==> src/rtl/shape_pkg.sv <==
// Shared definitions for the shape scheduler: FSM state encoding and the
// record type value that marks an unused shape slot.
package shape_pkg;

    typedef enum logic [2:0] {
        IDLE       = 3'd0,
        ISSUE      = 3'd1,
        WAIT_START = 3'd2,
        WAIT_READ  = 3'd3,
        PRESENT    = 3'd4,
        DONE       = 3'd5
    } state_t;

    localparam int TY_EMPTY = 0;

endpackage

==> src/rtl/shape_scheduler.sv <==
// Walks shape slots 0..count-1 once per frame: fetches each record from an
// external reader, drops empty slots, and hands the rest to the drawer.
module shape_scheduler
    import shape_pkg::*;
#(
    parameter int CORDW = 10,
    parameter int DATAW = 12,
    parameter int NUMW  = DATAW
) (
    input  logic             clk,
    input  logic             rst_n,
    input  logic             frame_start,
    input  logic [NUMW-1:0]  shape_count,
    output logic [NUMW-1:0]  rd_id,
    output logic             rd_trigger,
    input  logic             rd_busy,
    input  logic [DATAW-1:0] rd_ty,
    input  logic [DATAW-1:0] rd_size,
    input  logic [DATAW-1:0] rd_rotate,
    input  logic [CORDW-1:0] rd_x,
    input  logic [CORDW-1:0] rd_y,
    output logic             out_valid,
    input  logic             out_ready,
    output logic [NUMW-1:0]  out_id,
    output logic [DATAW-1:0] out_ty,
    output logic [DATAW-1:0] out_size,
    output logic [DATAW-1:0] out_rotate,
    output logic [CORDW-1:0] out_x,
    output logic [CORDW-1:0] out_y,
    output logic             busy,
    output logic             frame_done,
    output logic             overrun
);

    state_t            r_state;
    state_t            w_next;
    logic [NUMW-1:0]   r_count;
    logic [NUMW-1:0]   r_cur_id;
    logic [NUMW-1:0]   r_rd_id;
    logic              r_rd_trigger;
    logic              r_out_valid;
    logic              r_frame_done;
    logic              r_overrun;
    logic [NUMW-1:0]   r_out_id;
    logic [DATAW-1:0]  r_out_ty;
    logic [DATAW-1:0]  r_out_size;
    logic [DATAW-1:0]  r_out_rotate;
    logic [CORDW-1:0]  r_out_x;
    logic [CORDW-1:0]  r_out_y;

    logic              w_last;
    logic              w_capture;
    logic              w_empty;
    logic              w_transfer;
    logic              w_advance;

    // count is non-zero whenever this is consulted, so count-1 never wraps
    assign w_last     = (r_cur_id == (r_count - NUMW'(1)));
    assign w_capture  = (r_state == WAIT_READ) && !rd_busy;
    assign w_empty    = (rd_ty == DATAW'(TY_EMPTY));
    assign w_transfer = (r_state == PRESENT) && r_out_valid && out_ready;
    assign w_advance  = (w_capture && w_empty) || w_transfer;

    always_ff @(posedge clk or negedge rst_n) begin
        if (!rst_n) begin
            r_state <= IDLE;
        end else begin
            r_state <= w_next;
        end
    end

    always_comb begin
        w_next = r_state;
        case (r_state)
            IDLE: begin
                if (frame_start) begin
                    w_next = (shape_count == '0) ? DONE : ISSUE;
                end
            end
            ISSUE:      w_next = WAIT_START;
            WAIT_START: begin
                if (rd_busy) begin
                    w_next = WAIT_READ;
                end
            end
            WAIT_READ: begin
                if (!rd_busy) begin
                    if (!w_empty) begin
                        w_next = PRESENT;
                    end else begin
                        w_next = w_last ? DONE : ISSUE;
                    end
                end
            end
            PRESENT: begin
                if (w_transfer) begin
                    w_next = w_last ? DONE : ISSUE;
                end
            end
            DONE:    w_next = IDLE;
            default: w_next = IDLE;
        endcase
    end

    // Strobes are registered, which puts the first trigger two cycles
    // after frame_start and frame_done the cycle after DONE.
    always_ff @(posedge clk or negedge rst_n) begin
        if (!rst_n) begin
            r_count      <= '0;
            r_cur_id     <= '0;
            r_rd_id      <= '0;
            r_rd_trigger <= 1'b0;
            r_out_valid  <= 1'b0;
            r_frame_done <= 1'b0;
            r_overrun    <= 1'b0;
            r_out_id     <= '0;
            r_out_ty     <= '0;
            r_out_size   <= '0;
            r_out_rotate <= '0;
            r_out_x      <= '0;
            r_out_y      <= '0;
        end else begin
            r_rd_trigger <= (r_state == ISSUE);
            r_frame_done <= (r_state == DONE);

            if (frame_start && (r_state != IDLE)) begin
                r_overrun <= 1'b1;
            end

            if ((r_state == IDLE) && frame_start) begin
                r_count  <= shape_count;
                r_cur_id <= '0;
            end else if (w_advance && !w_last) begin
                r_cur_id <= r_cur_id + NUMW'(1);
            end

            if (r_state == ISSUE) begin
                r_rd_id <= r_cur_id;
            end

            if (w_capture) begin
                r_out_id     <= r_cur_id;
                r_out_ty     <= rd_ty;
                r_out_size   <= rd_size;
                r_out_rotate <= rd_rotate;
                r_out_x      <= rd_x;
                r_out_y      <= rd_y;
                r_out_valid  <= !w_empty;
            end else if (w_transfer) begin
                r_out_valid <= 1'b0;
            end
        end
    end

    assign busy       = (r_state != IDLE);
    assign rd_id      = r_rd_id;
    assign rd_trigger = r_rd_trigger;
    assign out_valid  = r_out_valid;
    assign frame_done = r_frame_done;
    assign overrun    = r_overrun;
    assign out_id     = r_out_id;
    assign out_ty     = r_out_ty;
    assign out_size   = r_out_size;
    assign out_rotate = r_out_rotate;
    assign out_x      = r_out_x;
    assign out_y      = r_out_y;

endmodule

==> config.mk <==
export PLATFORM = ihp-sg13g2
export DESIGN_NAME = shape_scheduler
export DESIGN_NICKNAME = d
export VERILOG_FILES = /design/src/rtl/shape_pkg.sv /design/src/rtl/shape_scheduler.sv
export SDC_FILE = /design/constraint.sdc
export NUM_CORES = 1
export LEC_CHECK = 0
export BUFFER_PORTS_ARGS = -buffer_cell sg13g2_buf_2
export CELL_PAD_IN_SITES_DETAIL_PLACEMENT = 1
export CELL_PAD_IN_SITES_GLOBAL_PLACEMENT = 1
export CORE_ASPECT_RATIO = 1.4
export CORE_MARGIN = 17
export CORE_UTILIZATION = 43
export DETAILED_ROUTE_END_ITERATION = 16
export GPL_TIMING_DRIVEN = 1
export PLACE_DENSITY_LB_ADDON = 0.1
export SYNTH_ARGS = -nofsm -noshare
export SYNTH_HDL_FRONTEND = slang
export SYNTH_SLANG_ARGS = --single-unit
==> constraint.sdc <==
create_clock -name clk -period 1.9 [get_ports clk]
set_input_delay 0.19 -clock clk [delete_from_list [all_inputs] [get_ports clk]]
set_output_delay 0.19 -clock clk [all_outputs]
set_load 0.005 [all_outputs]
Word-level counts from Yosys, hierarchy flattened
Index checks and enable logic that the tools add are counted.
W data, S select, Z words.
- add/subtract/negate cells: 2
- equal/unequal tests: 10
- mux-type cells: 12
- reductions and logical operators: 18
- operators with widths (cell ; count):
    $logic_not A12 Y1 ; 2
    $mux W12 ; 2
    $mux W3 ; 7
    $pmux W3 S5 ; 1
    $add A12 B1 Y12 const B ; 1
    $eq A12 B12 Y1 ; 1
    $sub A12 B1 Y12 const B ; 1
    $ne A2 B2 Y1 const B ; 4
    $logic_and A1 B1 Y1 ; 7
    $eq A3 B2 Y1 const B ; 2
    $eq A3 B3 Y1 const B ; 2
    $reduce_and A4 Y1 ; 1
    $reduce_bool A2 Y1 ; 2
    $eq A3 B1 Y1 const B ; 1
    $logic_not A1 Y1 ; 3
    $logic_not A3 Y1 ; 1
    $reduce_bool A3 Y1 ; 1
    $mux W1 ; 2
    $logic_or A1 B1 Y1 ; 1
- register bits: 111
- input bits: 73
- logic and storage cells: 56

Depth between registers and ports, before layout
Gate-level depths: netlist of run 1.
- depth after elaboration: 7
- depth in mapped cells: 10
- mapped depth without buffers: 7

Worst setup path after synthesis of run 1
Ideal clock, no wire load.
- path kind: reg2reg
- start point: reg r_count[1]
- end point: reg r_cur_id[11]
- library setup time: 122 ps
- data arrival time: 1325 ps
- required time: 1778 ps
- slack: 453 ps
- stages on the path, launching flop included: 11
- buffers on the path: 3
- clock period less this slack: 1447 ps
- cells stage by stage: dfrbpq_1 -> buf_16 -> or3_1 -> buf_4 -> nor4_2 -> a21o_1 -> a22oi_1 -> and3_1 -> buf_8 -> nor4_2 -> mux2_1
- cells in the longest elaborated chain, start to end: 5
- RTL lines (what ; line ; RTL):
    start: declaration ; shape_scheduler.sv:37 ; logic [NUMW-1:0] r_count;
    start signal: assignment ; shape_scheduler.sv:131 ; r_count <= shape_count;
    $sub A12 B1 Y12 ; shape_scheduler.sv:58 ; assign w_last = (r_cur_id == (r_count - NUMW'(1)));
    $eq A12 B12 Y1 ; shape_scheduler.sv:58 ;
    $logic_not A1 Y1 ; shape_scheduler.sv:133 ; end else if (w_advance && !w_last) begin
    $logic_and A1 B1 Y1 ; shape_scheduler.sv:133 ;
    $reduce_bool A2 Y1 (no source line) ; n/a ;
    end signal: assignment ; shape_scheduler.sv:134 ; r_cur_id <= r_cur_id + NUMW'(1);
    end: declaration ; shape_scheduler.sv:38 ; logic [NUMW-1:0] r_cur_id;
No other way between the ends.
A chain may end at the register's enable or synchronous reset.

Final worst setup path of run 1
- start point: reg r_count[1]
- end point: reg r_cur_id[9]
Same word-level chain as after synthesis.

==> impl_metrics.env, run 1 <==
export IMPL_taps=0
export IMPL_slew_violations=0
export IMPL_cp_max_fo=8
export IMPL_synth_top_cells_by_area="dfrbpq_1 (59%), mux2_1 (19%), nor2_1 (1.7%)"
export IMPL_r2r_start="r_count[1]"
export IMPL_min_to="r_count[10]"
export IMPL_synth_common_cells="dfrbpq_1 (111), mux2_1 (99), nor2_1 (22)"
export IMPL_reg2reg_slack_ns=0.28
export IMPL_crit_chain="or3_1 > nor4_2 > a21o_1 > a22oi_1 > and3_1 > buf_2 > nor3_1 > mux2_1"
export IMPL_via_count=3476
export IMPL_crit_buf_inv=1
export IMPL_syn_nets=471
export IMPL_firstDrtPassIters=4
export IMPL_period_needed_ns=1.62
export IMPL_finalCritPeriodShare_pct=85.1
export IMPL_numCtsBuffers=17
export IMPL_die_y_um=207
export IMPL_drv_fanout=1
export IMPL_grt_use_metal2_pct=19.8
export IMPL_cts_tree="built"
export IMPL_start_util_pct=43.9
export IMPL_status="finished, violations left"
export IMPL_powerDensity_mw_per_mm2=745
export IMPL_setup_tns_ns=0
export IMPL_start_kind="register"
export IMPL_final_hold_violation_count=0
export IMPL_skew_ns=0.00337
export IMPL_avgSynthCellArea_sq_um=23.2
export IMPL_yosysTopAreaCell="dfrbpq_1"
export IMPL_drtIter0Drc=96
export IMPL_total_power_mw=8.39
export IMPL_final_nets=653
export IMPL_synth_cells=398
export IMPL_yosysUniqueCellTypes=33
export IMPL_syn_to_final_growth_pct=22.2
export IMPL_viasPerCell=6.00
export IMPL_dieArea_sq_mm=0.0327
export IMPL_io_pins=158
export IMPL_slew_headroom_pct=80.9
export IMPL_cpPeakStageDelay_ns=0.27
export IMPL_cts_max_level=4
export IMPL_violations="fanout limit"
export IMPL_fmax_mhz=618
export IMPL_ys_ff_latch=111
export IMPL_finalSetupViolations=0
export IMPL_worstMarginPinSlew_ns=0.478
export IMPL_worstPathRequired_ns=2.08
export IMPL_grt_usage_pct=7.85
export IMPL_stdcell_count=579
export IMPL_reg2reg_depth=8
export IMPL_gr_usage_metal4_pct=0
export IMPL_clock_latency_ns=0.29
export IMPL_clock_path_buffers=2
export IMPL_min_path_cells=3
export IMPL_diodes=0
export IMPL_synth_top_area_share_pct=59.0
export IMPL_ant_nets=0
export IMPL_power_leakage_nw=641
export IMPL_cp_top_family="simple AND/OR/NAND/NOR gates"
export IMPL_max_cap_viol_count=0
export IMPL_hold_path_class="in -> reg"
export IMPL_drive_above_1_share_pct=33.7
export IMPL_ys_flop_type="dfrbpq_1"
export IMPL_hp_start="shape_count[10]"
export IMPL_grt_pass1_wl_um=28500
export IMPL_drcViolationCount=0
export IMPL_dp_hpwl_um=15500
export IMPL_yosys_warnings=1
export IMPL_synth_seq_area_share_pct=59.0
export IMPL_clk_pin_slew_ns=0.03
export IMPL_grt_pass1_vias=3857
export IMPL_io_buffers=157
export IMPL_routed_wl_um=19000
export IMPL_reg2reg_to="r_cur_id[9]"
export IMPL_grt_remaining_overflow=0
export IMPL_core_area_sq_mm=0.0210
export IMPL_gp_congestion=0.492
export IMPL_dp_cells=561
export IMPL_grt_max_degree=17
export IMPL_cts_resized=0
export IMPL_use_metal3_pct=12.3
export IMPL_postCtsSetupBuffers=0
export IMPL_die_width_um=158
export IMPL_antenna_found_initial=0
export IMPL_numClockSinks=111
export IMPL_synth_most_common_cell="dfrbpq_1"
export IMPL_row_count=45
export IMPL_grt_setup_unrepaired="no"
export IMPL_vdd_drop_max_uv=9200
export IMPL_cts_root_buf="buf_8"
export IMPL_busiest_layer="Metal2"
export IMPL_cp_arrival_ns=1.79
export IMPL_path_class="reg -> reg"
export IMPL_wire_per_inst_um=32.9
export IMPL_synthesis_area_sq_mm=0.00922
export IMPL_crit_path_end_kind="register"
export IMPL_hold_buffers=0
export IMPL_cpMaxStageDelayCell="or3_1"
## stage by stage
step	util [%]	hold WS [ns]	setup slack, ns	cell area [sq um]
floorplan	-	0.273	0.453	9220
CTS	53.7	0.0472	0.264	11300
global route	53.7	0.0465	0.0900	11300
detailed placement	50.1	0.279	0.253	10500
finish	53.7	0.0663	0.283	11300
global placement	50.1	0.273	0.298	10500
## where the power goes
group	total (mW)	switching, mW	internal [mW]
Clock	1.91	0.645	1.26
Sequential	4.62	0.339	4.29
Combinational	1.86	0.772	1.09
## how the worst max path moves through the flow
stage	cells past startpoint	from	slack (ns)	end
finish	8	r_count[1]	0.28	r_cur_id[9]
global route	8	r_count[1]	0.09	r_state[2]
CTS	8	r_count[1]	0.26	r_state[2]
detailed placement	7	rd_ty[5]	0.25	r_cur_id[11]
global placement	7	rd_ty[5]	0.30	r_cur_id[11]
floorplan	10	r_count[1]	0.45	r_cur_id[11]
## cells in the final DEF, fill, tap and decap left out, drive strengths merged
cell,synthesis,routed
buf,32,212
dfrbpq,111,111
mux2,101,101
nor2,22,22
inv,15,16
o21ai,15,15
nand2,14,14
nor3,12,12
nor4,12,12
and2,11,11
nand3,11,11
a22oi,6,6
xor2,5,5
xnor2,5,5
a21oi,5,5
nand3b,4,4
and3,3,3
a21o,3,3
nor2b,3,3
nand4,2,2
or4,2,2
and4,2,2
or3,1,1
or2,1,1
## sequential cells by signal (all words and copies together) (netlist names), 10 cells and up
signal      count
out_x          10
r_cur_id       12
out_size       12
r_count        12
out_rotate     12
out_y          10
out_ty         12
out_id         12
rd_id          12
## worst reg2reg max path: stages (launching register included)
cell and delay (ns):
dfrbpq_1 0.24, or3_1 0.27, nor4_2 0.18, a21o_1 0.11
a22oi_1 0.08, and3_1 0.14, buf_2 0.15, nor3_1 0.15
mux2_1 0.19
## routing by layer
metal   part of all wire (%)  vias to the layer above  wire length [um]
Metal1                     -                     1851                 -
Metal2                    55                     1607             10400
Metal3                    45                       18              8540
Metal4                  0.48                        0                91
Metal5                     0                        -                 0
## final cells by class
cell class / count / area [sq um]
clock buffers: 17 / 749
clock inverters: 1 / 5.44
fillers: 1264 / 9710
inverters: 15 / 81.6
multi-input cells: 240 / 3280
flip-flops and latches: 111 / 5440
repair buffers: 195 / 1720
## kinds of logic (layout without fill, tap and decap cells)
kind of cell              after synthesis  after routing  share of synthesized area, %
and+or+nand+nor                       100            100                          10.9
xor gates and xnor gates               10             10                          1.57
muxes                                 101            101                          19.9
DFF                                   111            111                          59.0
AOI/OAI and AO/OA                      29             29                          3.15
buffers and inverters                  47            228                          5.45
Power figures use the tool's default switching activity.
==> run 2, diff against run 1 <==
--- a/config.mk
+++ b/config.mk
@@ -6,11 +6,11 @@
 export NUM_CORES = 1
 export LEC_CHECK = 0
 export BUFFER_PORTS_ARGS = -buffer_cell sg13g2_buf_2
-export CELL_PAD_IN_SITES_DETAIL_PLACEMENT = 1
-export CELL_PAD_IN_SITES_GLOBAL_PLACEMENT = 1
+export CELL_PAD_IN_SITES_DETAIL_PLACEMENT = 2
+export CELL_PAD_IN_SITES_GLOBAL_PLACEMENT = 2
 export CORE_ASPECT_RATIO = 1.4
 export CORE_MARGIN = 17
-export CORE_UTILIZATION = 43
+export CORE_UTILIZATION = 37
 export DETAILED_ROUTE_END_ITERATION = 16
 export GPL_TIMING_DRIVEN = 1
 export PLACE_DENSITY_LB_ADDON = 0.1
==> run 2 against run 1 <==
The run still ends with fanout limit unresolved. Utilization down 6.9 points. Total power up 0.67%. First-iteration DRC count up 36%. Global-route usage down 0.26 points. Maximum frequency down 9.7%. Critical path depth unchanged. Wire length up 7.8%. Register-to-register slack worse by 0.17 ns. Combinational power about the same. Setup slack worse by 0.17 ns. Clock skew up 0.0027 ns. Critical path type unchanged. Highest routed layer unchanged.
==> impl_metrics.env, run 2 (synthesis gave the netlist of run 1 again) <==
export IMPL_finalSetupViolations=0
export IMPL_ant_nets=0
export IMPL_clock_latency_ns=0.30
export IMPL_cts_resized=0
export IMPL_path_class="reg -> reg"
export IMPL_min_path_cells=3
export IMPL_finalCritPeriodShare_pct=94.2
export IMPL_cpMaxStageDelayCell="or3_1"
export IMPL_clk_pin_slew_ns=0.03
export IMPL_fmax_mhz=559
export IMPL_status="finished, violations left"
export IMPL_skew_ns=0.00606
export IMPL_cp_top_family="simple AND/OR/NAND/NOR gates"
export IMPL_mostFrequentLayoutCells="buf_2 (161), dfrbpq_1 (111), mux2_1 (99)"
export IMPL_reg2reg_depth=8
export IMPL_drive_above_1_share_pct=33.2
export IMPL_cts_root_buf="buf_8"
export IMPL_via_count=3490
export IMPL_hp_start="shape_count[4]"
export IMPL_reg2reg_slack_ns=0.11
export IMPL_violations="fanout limit"
export IMPL_grt_pass1_wl_um=31000
export IMPL_period_needed_ns=1.79
export IMPL_final_common_cell="buf_2"
export IMPL_worstPathRequired_ns=2.05
export IMPL_crit_buf_inv=1
export IMPL_hold_path_class="in -> reg"
export IMPL_syn_to_final_growth_pct=22.4
export IMPL_worstMarginPinSlew_ns=0.484
export IMPL_numCtsBuffers=17
export IMPL_row_count=48
export IMPL_firstDrtPassIters=4
export IMPL_die_width_um=167
export IMPL_start_util_pct=38.2
export IMPL_diodes=0
export IMPL_min_to="r_count[4]"
export IMPL_die_y_um=221
export IMPL_core_area_sq_mm=0.0241
export IMPL_final_nets=656
export IMPL_powerDensity_mw_per_mm2=749
export IMPL_cp_arrival_ns=1.94
export IMPL_final_util_pct=46.8
export IMPL_vdd_drop_max_uv=5050
export IMPL_io_pins=158
export IMPL_start_kind="register"
export IMPL_dieArea_sq_mm=0.0370
export IMPL_power_leakage_nw=864
export IMPL_grt_setup_unrepaired="no"
export IMPL_io_buffers=157
export IMPL_max_cap_viol_count=0
export IMPL_cp_max_fo=8
export IMPL_taps=0
export IMPL_gp_congestion=0.541
export IMPL_grt_max_degree=17
export IMPL_final_hold_violation_count=0
export IMPL_cts_tree="built"
export IMPL_slew_violations=0
export IMPL_wire_per_inst_um=35.3
export IMPL_r2r_start="r_count[1]"
export IMPL_crit_path_end_kind="register"
export IMPL_cpPeakStageDelay_ns=0.26
export IMPL_dp_hpwl_um=16700
export IMPL_hold_buffers=0
export IMPL_grt_pass1_vias=3994
export IMPL_cp_common_cell="o21ai_1"
export IMPL_numClockSinks=111
export IMPL_crit_chain="or3_1 > nor4_2 > o21ai_1 > a22oi_1 > and3_1 > buf_1 > o21ai_1 > a21oi_1"
export IMPL_drtIter0Drc=131
export IMPL_routed_wl_um=20500
export IMPL_postCtsSetupBuffers=0
export IMPL_timing_hold_ws_ns=0.0616
export IMPL_grt_remaining_overflow=0
export IMPL_cts_max_level=4
export IMPL_antenna_found_initial=0
export IMPL_setup_tns_ns=0
export IMPL_drv_fanout=1
export IMPL_clock_path_buffers=2
export IMPL_viasPerCell=6.00
export IMPL_slew_headroom_pct=80.7
export IMPL_drcViolationCount=0
export IMPL_grt_usage_pct=7.59
export IMPL_reg2reg_to="r_cur_id[0]"
[run 2: routing by layer]
metal / part of all wire (%) / wire [um] / vias up / global-route usage, %
Metal1: - / - / 1852 / -
Metal2: 54 / 11000 / 1632 / 19.0
Metal3: 46 / 9460 / 6 / 12.2
Metal4: 0.044 / 9 / 0 / 0
Metal5: 0 / 0 / - / 0
[run 2: cell type report]
| cell class | count | area, sq um |
|---|---|---|
| Timing Repair Buffer | 198 | 1730 |
| Clock buffer | 17 | 749 |
| Clock inverter | 1 | 5.44 |
| Inverter | 15 | 81.6 |
| Sequential cell | 111 | 5440 |
| Multi-Input combinational cell | 240 | 3280 |
| Fill cell | 1480 | 12800 |
[run 2: metrics by stage]
| step | power [mW] | cells | worst slack [ns] | instance area, sq um |
|---|---|---|---|---|
| after floorplan | 5.75 | 398 | 0.453 | 9220 |
| after global placement | 6.50 | 564 | 0.206 | 10500 |
| after detailed placement | 6.57 | 564 | 0.117 | 10500 |
| after CTS | 8.53 | 582 | 0.0951 | 11300 |
| after global routing | 8.82 | 582 | 0.000828 | 11300 |
| final | 8.45 | 582 | 0.110 | 11300 |
[run 2: worst max path at each step]
stage / cells past startpoint / to / slack [ns] / start
floorplan: 10 / r_cur_id[11] / 0.45 / r_count[1]
global placement: 8 / r_cur_id[4] / 0.21 / r_count[3]
detailed placement: 8 / r_cur_id[0] / 0.12 / r_count[1]
CTS: 8 / r_cur_id[0] / 0.1 / r_count[1]
global route: 8 / r_cur_id[0] / 0.0008 / r_count[1]
finish: 8 / r_cur_id[0] / 0.11 / r_count[1]
[run 2: power breakdown]
group          internal [mW]  total [mW]  switching (mW)
registers               4.29        4.65           0.360
clock network           1.26        1.91           0.650
logic                   1.09        1.89           0.800
total                   6.64        8.45            1.81
[run 2: worst reg2reg max path: stages (launching register included)]
cell,delay [ns]
dfrbpq_1,0.25
or3_1,0.26
nor4_2,0.21
o21ai_1,0.11
a22oi_1,0.13
and3_1,0.25
buf_1,0.20
o21ai_1,0.12
a21oi_1,0.12
==> run 3, diff against run 2 <==
==> config.mk (replaced) <==
export PLATFORM = ihp-sg13g2
export DESIGN_NAME = shape_scheduler
export DESIGN_NICKNAME = d
export VERILOG_FILES = /design/src/rtl/shape_pkg.sv /design/src/rtl/shape_scheduler.sv
export SDC_FILE = /design/constraint.sdc
export NUM_CORES = 1
export LEC_CHECK = 0
export BUFFER_PORTS_ARGS = -buffer_cell sg13g2_buf_2
export CORE_ASPECT_RATIO = 1.2
export CORE_MARGIN = 17
export CORE_UTILIZATION = 45
export DETAILED_ROUTE_END_ITERATION = 16
export GPL_TIMING_DRIVEN = 1
export PLACE_DENSITY = 0.71
export SYNTH_ARGS = -nofsm -noshare
export SYNTH_HDL_FRONTEND = slang
export SYNTH_SLANG_ARGS = --single-unit
==> run 3 against run 2 <==
The flow still finishes with violations (fanout limit). Clock power is essentially flat. Global-route usage shrank 0.26 points. Sequential share of layout area barely moved. Wire length fell by 17%. Total power fell by 1.4%. Clock-buffer cell count is the same. Register-to-register slack better by 0.15 ns. Sequential cell count unchanged. Sequential power is essentially flat. First-iteration DRC count rose by 21%. Largest cell class unchanged.
==> impl_metrics.env, run 3 (synthesis gave the netlist of run 1 again) <==
export IMPL_grt_setup_unrepaired="no"
export IMPL_clock_latency_ns=0.30
export IMPL_firstDrtPassIters=4
export IMPL_cts_resized=0
export IMPL_setup_tns_ns=0
export IMPL_multi_input_area_sq_mm=0.00328
export IMPL_period_needed_ns=1.64
export IMPL_die_y_um=191
export IMPL_start_kind="register"
export IMPL_ant_nets=0
export IMPL_numClockSinks=111
export IMPL_grt_max_degree=17
export IMPL_drtIter0Drc=158
export IMPL_finalCritPeriodShare_pct=86.2
export IMPL_row_count=40
export IMPL_regArea_sq_mm=0.00544
export IMPL_hold_path_class="in -> reg"
export IMPL_gp_congestion=0.470
export IMPL_grt_remaining_overflow=0
export IMPL_crit_buf_inv=1
export IMPL_metal3_length_um=7180
export IMPL_core_area_sq_mm=0.0197
export IMPL_r2r_start="r_count[1]"
export IMPL_final_nets=657
export IMPL_cpPeakStageDelay_ns=0.26
export IMPL_path_class="reg -> reg"
export IMPL_grt_usage_pct=7.33
export IMPL_cpMaxStageDelayCell="or3_1"
export IMPL_cp_max_fo=8
export IMPL_via_count=3439
export IMPL_crit_chain="or3_1 > nor4_2 > xnor2_1 > and4_1 > and3_1 > buf_1 > nor3_2 > mux2_1"
export IMPL_drive_above_1_share_pct=32.9
export IMPL_final_common_cell="buf_2"
export IMPL_start_util_pct=46.9
export IMPL_grt_pass1_vias=3683
export IMPL_worstPathRequired_ns=2.08
export IMPL_dieArea_sq_mm=0.0314
export IMPL_critPathLaunch="r_count[1]"
export IMPL_metal2_length_um=9880
export IMPL_wl_metal4_um=42
export IMPL_viasPerCell=5.90
export IMPL_die_width_um=165
export IMPL_slew_violations=0
export IMPL_io_pins=158
export IMPL_slew_headroom_pct=86.1
export IMPL_hold_buffers=0
export IMPL_final_util_pct=57.4
export IMPL_drv_fanout=1
export IMPL_vdd_drop_max_uv=9650
export IMPL_hp_start="shape_count[7]"
export IMPL_io_buffers=157
export IMPL_drcViolationCount=0
export IMPL_grt_pass1_wl_um=25900
export IMPL_dp_hpwl_um=14000
export IMPL_clock_path_buffers=2
export IMPL_routed_wl_um=17100
export IMPL_cp_arrival_ns=1.81
export IMPL_fillers=1017
export IMPL_finalSetupViolations=0
export IMPL_power_leakage_nw=604
export IMPL_cts_max_level=4
export IMPL_fmax_mhz=610
export IMPL_crit_path_end_kind="register"
export IMPL_wire_per_inst_um=29.3
export IMPL_status="finished, violations left"
export IMPL_cp_top_family="simple AND/OR/NAND/NOR gates"
export IMPL_taps=0
export IMPL_cts_tree="built"
export IMPL_final_hold_violation_count=0
export IMPL_mostFrequentLayoutCells="buf_2 (160), dfrbpq_1 (111), mux2_1 (99)"
export IMPL_violations="fanout limit"
export IMPL_clk_pin_slew_ns=0.03
export IMPL_cts_root_buf="buf_8"
export IMPL_syn_to_final_growth_pct=22.4
export IMPL_skew_ns=0.00623
export IMPL_numCtsBuffers=17
export IMPL_powerDensity_mw_per_mm2=738
export IMPL_max_cap_viol_count=0
export IMPL_antenna_found_initial=0
export IMPL_diodes=0
export IMPL_timing_hold_ws_ns=0.0639
export IMPL_worstMarginPinSlew_ns=0.348
export IMPL_postCtsSetupBuffers=0
==> run 3: stage by stage <==
stage | total power [mW] | cells | setup slack, ns | area [sq um]
after floorplan | 5.75 | 398 | 0.453 | 9220
after global placement | 6.44 | 565 | 0.305 | 10500
after detailed placement | 6.49 | 565 | 0.277 | 10500
after CTS | 8.40 | 583 | 0.255 | 11300
after global routing | 8.69 | 583 | 0.122 | 11300
final | 8.33 | 583 | 0.261 | 11300
==> run 3: power by group <==
group | switching, mW | total, mW | internal [mW]
clock | 0.622 | 1.88 | 1.26
sequential | 0.330 | 4.62 | 4.29
combinational | 0.740 | 1.83 | 1.09
total | 1.69 | 8.33 | 6.64
==> run 3: layout make-up <==
class | count | area share (%)
multi-input cells | 240 | 29.1
clock inverters | 1 | 0.0482
clock buffers | 17 | 6.64
flip-flops and latches | 111 | 48.2
inverters | 15 | 0.723
repair buffers | 199 | 15.4
==> run 3: path summary, 6_finish.rpt <==
check	endpoint	slack [ns]	cells past startpoint
worst max-delay path	r_cur_id[4]	0.26	8
worst min-delay path	r_count[7]	0.06	3
worst max register to register	r_cur_id[4]	0.26	8
worst min register to register	overrun	0.28	1
max in group asynchronous	out_x[0]	1.25	3
min in group asynchronous	out_ty[3]	0.12	1
==> run 3: worst min-delay path, delay by kind of cell <==
kind / cells / cell delay (ns)
buf+inv: 1 / 0.06
compound gates: 1 / 0.04
simple gates: 1 / 0.03
==> run 3: metal layers <==
| layer | vias to the layer above | GRT usage (%) | share of wire, % |
|---|---|---|---|
| Metal1 | 1851 | - | - |
| Metal2 | 1576 | 19.5 | 58 |
| Metal3 | 12 | 10.7 | 42 |
| Metal4 | 0 | 0 | 0.25 |
| Metal5 | - | 0 | 0 |
